[src/rtl/display_source_scheduler.sv]
// rtl/display_source_scheduler.sv - rotates four CPU-written slots onto a hex display with debug override
// Optional feature macro: DISPLAY_BLINK_EN (blank blinks while the debug requester owns the display)
module display_source_scheduler #(
    parameter int DWELL_CYCLES = 50000000,
    parameter int BLINK_CYCLES = 25000000
) (
    input  logic        clk,
    input  logic        rst,
    input  logic        wr_en,
    input  logic [1:0]  wr_sel,
    input  logic [31:0] wr_data,
    input  logic        pause,
    input  logic        dbg_req,
    input  logic [31:0] dbg_data,
    output logic        dbg_ack,
    output logic [31:0] data_to_display,
    output logic [1:0]  active_slot,
    output logic        blank
);

    localparam int CW = (DWELL_CYCLES > 2) ? $clog2(DWELL_CYCLES) : 1;
    localparam logic [CW-1:0] CNT_LAST = CW'(DWELL_CYCLES - 1);

    typedef enum logic {
        ST_ROTATE = 1'b0,
        ST_DEBUG  = 1'b1
    } state_t;

    state_t        state_q, state_d;
    logic [CW-1:0] cnt_q, cnt_d;
    logic [1:0]    active_slot_q, active_slot_d;
    logic [31:0]   slot_q [4];
    logic [31:0]   slot_d [4];
    logic [3:0]    valid_q, valid_d;
    logic [31:0]   data_q, data_d;
    logic          dbg_ack_q, dbg_ack_d;
    logic [1:0]    next_slot;

    // Next valid slot after the active one (ascending, wrapping); stays put if none other is valid.
    // Uses the pre-edge valid bits so a same-cycle write cannot influence the advance.
    always_comb begin
        logic       found;
        logic [1:0] idx;
        next_slot = active_slot_q;
        found     = 1'b0;
        idx       = 2'd0;
        for (int i = 1; i < 4; i++) begin
            idx = active_slot_q + 2'(i);
            if (!found && valid_q[idx]) begin
                next_slot = idx;
                found     = 1'b1;
            end
        end
    end

    // Next-state logic: FSM, dwell counter, rotation, slot writes and display word selection.
    always_comb begin
        state_d       = state_q;
        cnt_d         = cnt_q;
        active_slot_d = active_slot_q;
        slot_d        = slot_q;
        valid_d       = valid_q;

        // Display word reflects the selection seen at this edge (pre-edge state and registers).
        if (state_q == ST_DEBUG) begin
            data_d = dbg_data;
        end else if (valid_q[active_slot_q]) begin
            data_d = slot_q[active_slot_q];
        end else begin
            data_d = 32'h0;
        end

        case (state_q)
            ST_ROTATE: begin
                if (dbg_req) begin
                    state_d = ST_DEBUG;
                end else if (!pause) begin
                    if (cnt_q == CNT_LAST) begin
                        cnt_d         = '0;
                        active_slot_d = next_slot;
                    end else begin
                        cnt_d = cnt_q + 1'b1;
                    end
                end
            end
            ST_DEBUG: begin
                if (!dbg_req) begin
                    state_d = ST_ROTATE;
                    cnt_d   = '0;
                end
            end
            default: begin
                state_d = ST_ROTATE;
                cnt_d   = '0;
            end
        endcase

        // Writes are accepted in every state and never gated by pause.
        if (wr_en) begin
            slot_d[wr_sel]  = wr_data;
            valid_d[wr_sel] = 1'b1;
        end

        dbg_ack_d = (state_d == ST_DEBUG);
    end

    // State register with asynchronous clear.
    always_ff @(posedge clk or posedge rst) begin
        if (rst) begin
            state_q       <= ST_ROTATE;
            cnt_q         <= '0;
            active_slot_q <= 2'd0;
            valid_q       <= 4'b0000;
            data_q        <= 32'h0;
            dbg_ack_q     <= 1'b0;
            for (int i = 0; i < 4; i++) begin
                slot_q[i] <= 32'h0;
            end
        end else begin
            state_q       <= state_d;
            cnt_q         <= cnt_d;
            active_slot_q <= active_slot_d;
            valid_q       <= valid_d;
            data_q        <= data_d;
            dbg_ack_q     <= dbg_ack_d;
            for (int i = 0; i < 4; i++) begin
                slot_q[i] <= slot_d[i];
            end
        end
    end

`ifdef DISPLAY_BLINK_EN
    localparam int BW = $clog2(BLINK_CYCLES + 1);
    localparam logic [BW-1:0] BLINK_LAST = BW'(BLINK_CYCLES - 1);

    logic [BW-1:0] blink_cnt_q, blink_cnt_d;
    logic          blank_q, blank_d;

    // Blink phase: restarts low on debug entry, toggles every BLINK_CYCLES while in debug.
    always_comb begin
        blink_cnt_d = '0;
        blank_d     = 1'b0;
        if (state_q == ST_DEBUG && state_d == ST_DEBUG) begin
            if (blink_cnt_q == BLINK_LAST) begin
                blink_cnt_d = '0;
                blank_d     = ~blank_q;
            end else begin
                blink_cnt_d = blink_cnt_q + 1'b1;
                blank_d     = blank_q;
            end
        end
    end

    // Blink register with asynchronous clear.
    always_ff @(posedge clk or posedge rst) begin
        if (rst) begin
            blink_cnt_q <= '0;
            blank_q     <= 1'b0;
        end else begin
            blink_cnt_q <= blink_cnt_d;
            blank_q     <= blank_d;
        end
    end

    assign blank = blank_q;
`else
    assign blank = 1'b0;
`endif

    assign dbg_ack         = dbg_ack_q;
    assign data_to_display = data_q;
    assign active_slot     = active_slot_q;

endmodule

[config.mk]
export PLATFORM = asap7
export DESIGN_NAME = display_source_scheduler
export DESIGN_NICKNAME = d
export VERILOG_FILES = /design/src/rtl/display_source_scheduler.sv
export SDC_FILE = /design/constraint.sdc
export NUM_CORES = 1
export LEC_CHECK = 0
export BUFFER_PORTS_ARGS = -buffer_cell BUFx2_ASAP7_75t_R
export CAP_MARGIN = 15
export CORE_AREA = 1 1 17.9 18.1
export CORNER = BC
export DETAILED_ROUTE_END_ITERATION = 16
export DIE_AREA = 0 0 18.9 19.1
export PLACE_DENSITY = 0.71
export RECOVER_POWER = 100
export SETUP_SLACK_MARGIN = 2.0
export SYNTH_ARGS = -nofsm -noshare
export SYNTH_HDL_FRONTEND = slang
export SYNTH_SLANG_ARGS = --single-unit
export TNS_END_PERCENT = 50
[constraint.sdc]
# times in ps, capacitances in fF
create_clock -name clk -period 502 [get_ports clk]
set_input_delay 50.2 -clock clk [delete_from_list [all_inputs] [get_ports clk]]
set_output_delay 50.2 -clock clk [all_outputs]
set_load 10 [all_outputs]
; ---- Word-level counts from Yosys, hierarchy flattened
; Index checks and enable logic that the tools add are counted.
; Widths: inputs -> output; s select.
[op_classes]
n_addsub = 4
order_cmp = 9
eq_ne = 4
mux = 29
n_bitwise = 6
reduce_logical = 9
[op_table]
columns = op, n
row1 = $mux 32, 5
row2 = $bwmux 128, 1
row3 = $mux 26, 4
row4 = $bmux 32 s2, 1
row5 = $demux 32 s2, 1
row6 = $pmux 26 s2, 1
row7 = $add 26x1->26 const B, 1
row8 = $eq 26x26->1 const B, 1
row9 = $lt 2x3->1 const B, 5
row10 = $bmux 1 s2, 4
row11 = $mux 1, 8
row12 = $ge 3x3->1 const B, 2
row13 = $mux 2, 3
row14 = $ne 2x2->1 const B, 3
row15 = $not 2->3, 2
row16 = $reduce_and 5->1, 1
row17 = $add 2x2->2 const B, 2
row18 = $logic_and 1x1->1, 4
row19 = $or 4x4->4, 1
row20 = $lt 3x1->1 const B, 1
row21 = $not 1->1, 3
row22 = $reduce_and 3->1, 1
row23 = $reduce_bool 3->1, 1
row24 = $add 2x1->2 const B, 1
row25 = 3 further kinds, 4
[word_totals]
regBits = 193
inputBits = 71
out_inout_bits = 36

; ---- Longest topological paths before layout
; Gate-level depths: netlist of the first run.
[logic_depth]
depth_word = 11
depth_mapped = 9

; ---- Worst setup path before layout of the first run
; OpenSTA, ideal clock, no wires.
[synth_path]
kind = register -> register
from = register cnt_q[1]
to = register cnt_q[23]
t_arrival_ps = 253.6
t_required_ps = 487.2
setup_slack_ps = 233.7
stages_incl_launch_ff = 9
path_buffers = 2
synth_period_minus_slack_ps = 268.3
path_cell_list = DFFASRHQNx1 OR5x1 BUFx3 OR5x1 BUFx6f OR4x1 OR3x2 OAI21x1 AND3x2
[synth_via]
elab_chain_cells = 5
[synth_lines]
columns = element, line_no
row1 = "start, declared", 30  ; logic [CW-1:0] cnt_q, cnt_d;
row2 = "start signal, assigned", 121  ; cnt_q <= cnt_d;
row3 = $add 26x1->26 or $eq 26x26->1 (tied branches), "82, 78"
row4 = $mux 26 *, 78  ; if (cnt_q == CNT_LAST) begin
row5 = $mux 26 *, 77  ; end else if (!pause) begin
row6 = $mux 26 *, 75  ; if (dbg_req) begin
row7 = $pmux 26 s2 *, 73  ; case (state_q)
; Every way passes the cells marked *; elsewhere a longest branch is shown, timed or not. The select of a mux whose other input is x is not followed.
; A chain may end at the register's enable or synchronous reset.

; ---- Worst setup path after layout of the first run
[layout_path]
from = register active_slot_q[1] (netlist: active_slot[1])
to = output port active_slot[1]
[layout_rtl]
columns = element, line_no
row1 = "start, declared", 31  ; logic [1:0] active_slot_q, active_slot_d;
row2 = "start signal, assigned", 122  ; active_slot_q <= active_slot_d;
row3 = "end, declared", 17  ; output logic [1:0] active_slot,
; No word-level cell between the ends.

==> impl_metrics.py, run 1 <==
metrics = {
    "timing": {
        "fin_crit_sh_pct": 70.8,
        "clock_skew_ps": 6.97,
        "totalNegativeSetupSlack_ps": 0,
        "hold_viol_final": 0,
        "grt_setup_unrepaired": "false",
        "tightest_slew_ps": 466,
        "fmax_ghz": 2.81,
        "fin_crit_ps": 355,
        "setup_viol": 0,
        "slew-limit-headroom_pct": -45.5,
        "slew_violations": 367,
    },
    "logic_synthesis": {
        "synthSimpleGateAreaFrac_pct": 17.5,
        "synth_area_um2": 141,
        "seq_area_frac_synth_pct": 52.0,
        "synth_area_leader_cell": "DFFASRHQNx1",
        "synthArstFlopShare_pct": 100,
        "synth_cell_types": 29,
        "synth_top_flop_cell": "DFFASRHQNx1",
        "avgSynthCellArea_um2": 0.150,
        "yosysTopAreaCellShare_pct": 52.0,
        "synthXorXnorAreaFrac_pct": 0.342,
        "synthAdderAreaFrac_pct": 0,
        "synth_seq_cells": 193,
        "synth.top_cells.by_area": "DFFASRHQNx1, NAND2x1, OA21x2",
        "synth_comb_area_leader": "compound AO/OA/AOI/OAI gates",
        "yosysWarnings": 1,
        "synth-compound-area-share_pct": 23.7,
        "synthesis.instances": 940,
    },
    "layout": {
        "diodes": 0,
        "layout-drive-gt1-share_pct": 33.6,
        "area_delta_synth_final_pct": 17.5,
        "final_util_pct": 57.6,
        "layout.nets": 1316,
        "nFillCells": 1546,
    },
    "detailed_routing": {
        "wl_m2_um": 1040,
        "drt_pass1_iterations": 3,
        "drt_iter0_drc": 215,
        "postRouteAntennaNets": 0,
        "drc": 0,
        "wl_m4_um": 235,
        "wl_m3_um": 1280,
        "wirelength_um": 2650,
        "wl_per_cell_um": 1.92,
        "avgViaCountPerCell": 6.88,
        "vias": 9522,
    },
    "power": {
        "p_leak_nw": 76.1,
        "peakVddDrop_v": 0.00392,
        "p_per_area_mw_per_mm2": 9220,
    },
    "grt": {
        "grt_pass1_vias": 8897,
        "grt_overflow_total": 0,
        "grt_max_degree": 105,
        "grt_use_total_pct": 9.18,
        "grt_pass1_wl_um": 4320,
    },
    "outcome": {
        "violations": "capacitance limit, slew limit",
        "status": "finished with violations",
    },
    "place": {
        "portBuffers": 105,
        "dp_hpwl_um": 1560,
        "globalplace.congestion": 0.538,
    },
    "critical_path": {
        "slowest_delay_ps": 138,
        "path_max_fanout": 37,
        "startpoint_type": "flip-flop",
        "crit_type": "flip-flop to primary output",
        "cp_slowest_cell": "INVx1",
        "cp.required_ps": 452,
        "cp.arrival_ps": 305,
        "cp-end-kind": "primary output",
        "cp_cell_sequence": "INVx1, BUFx2",
    },
    "cts": {
        "numCtsBuffers": 17,
        "clockBufferDepth": 2,
        "cts_tree": "done",
        "numClockSinks": 193,
        "cts_setup_buffers": 0,
        "root_buffer": "BUFx4",
        "clock_latency_ps": 66,
        "clk_pin_slew_ps": 16,
        "ctsHtreeMaxLevel": 4,
    },
    "die": {
        "ios": 107,
        "row_count": 63,
        "dieArea_um2": 361,
        "core_area_um2": 287,
        "die_h_um": 19.1,
        "initial_utilization_pct": 49.1,
        "die_w_um": 18.9,
    },
    "job": {
        "cap_violations": 6,
    },
    "hold_path": {
        "hold_path.class": "primary input to flip-flop",
    },
}
sequential cells by signal (all words and copies together), names as in the netlist:
| register | flops |
|---|---|
| slot_q | 128 |
| data_to_display | 32 |
| dbg_ack | 1 |
| active_slot | 2 |
| cnt_q | 26 |
| valid_q | 4 |
cells in the final DEF, fill, tap and decap left out, types with 5 or more instances in the layout:
master	Yosys	final
BUFx10	0	16
OR4x1	9	9
BUFx2	67	162
NAND2x1	178	178
AND2x2	8	8
INVx1	85	85
OAI21x1	47	47
OA211x2	37	37
DFFASRHQNx1	193	193
TIEHIx1	1	193
AO21x1	48	48
OR2x2	38	38
AO22x1	32	32
OA21x2	140	140
INVx5	0	5
AND3x1	8	8
OR3x1	22	23
OR5x1	7	7
stage by stage:
stage	setup WS (ps)	instance area, µm²	power [mW]	cells	hold WS (ps)
CTS	205	165	1.52	1379	0.104
detailed placement	211	156	1.04	1299	42.4
finish	147	165	1.52	1384	2.69
global route	133	165	1.56	1384	0.148
global placement	213	156	1.03	1299	41.8
floorplan	87.2	149	0.992	1132	40.2
synth_stat cells (2+ instances only):
master and n:
AND2x2 8, AND3x1 8, AO21x1 48, AO22x1 32, AO32x1 4, AOI21x1 2, BUFx2 67, BUFx6f 2
DFFASRHQNx1 193, INVx1 85, NAND2x1 178, NOR2x1 2, OA211x2 37, OA21x2 140, OAI21x1 47, OR2x2 38
OR3x1 22, OR4x1 9, OR5x1 7, XOR2x2 2
cell type report:
type	count	area, µm²	share of cell area [%]
flip-flops and latches	193	73.2	44.3
clock inverters	11	1.49	0.900
repair buffers	164	12.0	7.29
multi-input cells	590	58.3	35.3
inverters	85	3.72	2.25
well taps	126	3.67	2.22
tie cells	194	8.49	5.14
clock buffers	21	4.24	2.57
critical path, delay by kind of cell, from the launching register on:
kind,cells,cell delay (ps)
buf+inv,2,191
flops,1,46
layer usage:
| metal | up-vias | part of all wire, % | GRT usage, % |
|---|---|---|---|
| M3 | 522 | 48 | 18.3 |
| M5 | 0 | 3.5 | 2.84 |
| M4 | 81 | 8.9 | 2.33 |
| M7 | - | 0 | 0 |
| M2 | 5364 | 39 | 21.7 |
| M1 | 3555 | - | - |
| M6 | 0 | 0 | 0 |
worst paths after layout:
kind	cells after the start	startpoint	slack, ps	to
setup / recovery	2	active_slot[1]$_DFFE_PP0P_	147	active_slot[1]
hold / removal	2	wr_data[22]	3	slot_q[118]$_DFFE_PP0P_
setup reg to reg	6	active_slot[1]$_DFFE_PP0P_	185	active_slot[1]$_DFFE_PP0P_
hold reg to reg	1	cnt_q[2]$_DFFE_PP0P_	43	cnt_q[2]$_DFFE_PP0P_
max in group asynchronous	3	rst	235	data_to_display[4]$_DFF_PP0_
min in group asynchronous	2	rst	81	data_to_display[23]$_DFF_PP0_
cells by family (layout without fill, tap and decap cells):
kind of cell    Yosys count  after routing
other cells               2            194
flops                   193            193
buf+inv                 155            281
xor+xnor                  3              3
simple gates            276            276
compound gates          311            311
power by group:
| part | leakage, nW | internal, mW | switching, mW |
|---|---|---|---|
| Sequential | 23.1 | 0.594 | 0.0667 |
| Combinational | 48.1 | 0.193 | 0.186 |
| Clock | 4.87 | 0.253 | 0.229 |
repair_timing:
action	CTS	global route
endpoints found under the hold margin	86	11
resized for setup	0	0
hold buffers	48	5
Note: power is estimated with default switching activity, not from simulation.
==> run 2, diff against run 1 <==
--- a/config.mk
+++ b/config.mk
@@ -11,7 +11,7 @@
 export CORNER = BC
 export DETAILED_ROUTE_END_ITERATION = 16
 export DIE_AREA = 0 0 18.9 19.1
-export PLACE_DENSITY = 0.71
+export PLACE_DENSITY = 0.74
 export RECOVER_POWER = 100
 export SETUP_SLACK_MARGIN = 2.0
 export SYNTH_ARGS = -nofsm -noshare
==> constraint.sdc (replaced) <==
# times in ps, capacitances in fF
create_clock -name clk -period 310 [get_ports clk]
set_input_delay 31 -clock clk [delete_from_list [all_inputs] [get_ports clk]]
set_output_delay 31 -clock clk [all_outputs]
set_load 10 [all_outputs]
==> impl_metrics.py, run 2 (synthesis results as in run 1) <==
metrics = {
    "power": {
        "p_leak_nw": 80.8,
        "power_mw": 2.40,
        "peakVddDrop_v": 0.00497,
        "p_per_area_mw_per_mm2": 13900,
    },
    "timing": {
        "slew-limit-headroom_pct": 7.20,
        "hold_ws_ps": 2.90,
        "fin_crit_ps": 299,
        "tightest_slew_ps": 297,
        "slew_violations": 0,
        "hold_viol_final": 0,
        "setup_ws_ps": 11.0,
        "fin_crit_sh_pct": 96.5,
        "fmax_ghz": 3.34,
        "totalNegativeSetupSlack_ps": 0,
        "clock_skew_ps": 4.23,
        "grt_setup_unrepaired": "false",
        "setup_viol": 0,
    },
    "detailed_routing": {
        "wl_m2_um": 1050,
        "drt_pass1_iterations": 3,
        "wl_m3_um": 1360,
        "drc": 0,
        "avgViaCountPerCell": 6.67,
        "vias": 9981,
        "wl_per_cell_um": 1.83,
        "postRouteAntennaNets": 0,
        "wirelength_um": 2740,
        "wl_m4_um": 257,
        "drt_iter0_drc": 250,
        "top_layer_used": "M5",
    },
    "cts": {
        "numClockSinks": 193,
        "cts_tree": "done",
        "clockBufferDepth": 2,
        "root_buffer": "BUFx4",
        "clk_pin_slew_ps": 14,
        "cts_setup_buffers": 0,
        "clock_latency_ps": 64,
        "post_cts_resize_count": 0,
        "ctsHtreeMaxLevel": 4,
        "numCtsBuffers": 17,
    },
    "critical_path": {
        "cp-end-kind": "flip-flop",
        "startpoint_type": "flip-flop",
        "ff2ff_path_depth": 6,
        "timing.critical_path.buf_inv": 0,
        "slowest_delay_ps": 63,
        "crit_start": "cnt_q[0]$_DFFE_PP0P_",
        "path_max_fanout": 11,
        "crit_type": "flip-flop to flip-flop",
        "cp.arrival_ps": 348,
        "path_depth": 6,
        "crit_top_cell": "OR5x1",
        "crit_path_end": "cnt_q[23]$_DFFE_PP0P_",
        "cp.required_ps": 359,
        "rrSetupSlack_ps": 11,
        "crit-reg2reg-launch": "cnt_q[0]$_DFFE_PP0P_",
        "critPathTopFamily": "simple AND/OR/NAND/NOR gates",
        "worst_r2r_endpoint": "cnt_q[23]$_DFFE_PP0P_",
        "cp_slowest_cell": "DFFASRHQNx1",
        "cp_cell_sequence": "OR5x1, OR5x1, OR4x1, OR3x1, OAI21x1, AND3x2",
    },
    "outcome": {
        "status": "complete, no violations",
    },
    "layout": {
        "layout-drive-gt1-share_pct": 39.1,
        "layout.nets": 1430,
        "final_cell_area_um2": 172,
        "regMostFlops": "slot_q",
        "nFillCells": 1512,
        "largest_register_ffs": 128,
        "diodes": 0,
        "final_cell_mix": "BUFx2, DFFASRHQNx1, TIEHIx1",
        "final_util_pct": 60.2,
        "stdcell_count": 1496,
        "area_delta_synth_final_pct": 22.7,
        "final_common_cell": "BUFx2",
    },
    "grt": {
        "grt_max_degree": 72,
        "grt_use_total_pct": 9.43,
        "grt_pass1_vias": 9144,
        "grt_pass1_wl_um": 4470,
        "grt_overflow_total": 0,
    },
    "hold_path": {
        "hold_path.class": "primary input to flip-flop",
    },
    "job": {
        "cap_violations": 0,
    },
    "die": {
        "die_w_um": 18.9,
        "ios": 107,
        "die_h_um": 19.1,
        "core_area_um2": 287,
        "row_count": 63,
        "dieArea_um2": 361,
        "initial_utilization_pct": 49.1,
    },
    "place": {
        "dp_hpwl_um": 1710,
        "placed_cell_area_um2": 157,
        "portBuffers": 105,
        "place_inst": 1314,
        "globalplace.congestion": 0.543,
        "pre_cts_slack_ps": 18.5,
    },
}
==> run 2: final cells by class <==
class / count / area, µm² / area share, %
inverter: 85 / 3.73 / 2.16
tap: 126 / 3.67 / 2.13
tie: 194 / 8.49 / 4.92
timing repair buffer: 278 / 20.4 / 11.8
sequential: 193 / 73.2 / 42.4
clock inverter: 12 / 1.27 / 0.735
multi-input combinational: 590 / 58.3 / 33.8
clock buffer: 18 / 3.44 / 1.99
==> run 2: where the power goes <==
group	switching [mW]	leakage, nW	internal, mW
logic	0.315	53.6	0.329
registers	0.106	23.1	0.963
clock network	0.358	4.04	0.333
==> run 2: worst min path at each step <==
stage                             from                             to  slack (ps)  depth (start not counted)
after CTS                  dbg_data[4]   data_to_display[4]$_DFF_PP0_         0.3                          4
final                     dbg_data[23]  data_to_display[23]$_DFF_PP0_           3                          4
after floorplan                dbg_req              dbg_ack$_DFF_PP0_          21                          0
after detailed placement       dbg_req              dbg_ack$_DFF_PP0_          39                          1
after global routing      dbg_data[23]  data_to_display[23]$_DFF_PP0_         0.1                          4
after global placement         dbg_req              dbg_ack$_DFF_PP0_          39                          1
==> run 2: worst reg2reg max path, stage delays in order (launching register included) <==
cell	delay, ps
DFFASRHQNx1	63
OR5x1	55
OR5x1	59
OR4x1	42
OR3x1	33
OAI21x1	12
AND3x2	21
==> run 2: what timing repair did <==
action	4_1_cts	5_1_grt
setup endpoints to repair	0	0
hold buffers	148	4
endpoints found under the hold margin	205	4
==> run 2: routing by layer <==
metal / GRT usage (%) / vias up
M1: - / 3781
M2: 22.5 / 5546
M3: 19.0 / 576
M4: 2.44 / 78
M5: 2.28 / 0
M6: 0 / 0
M7: 0 / -
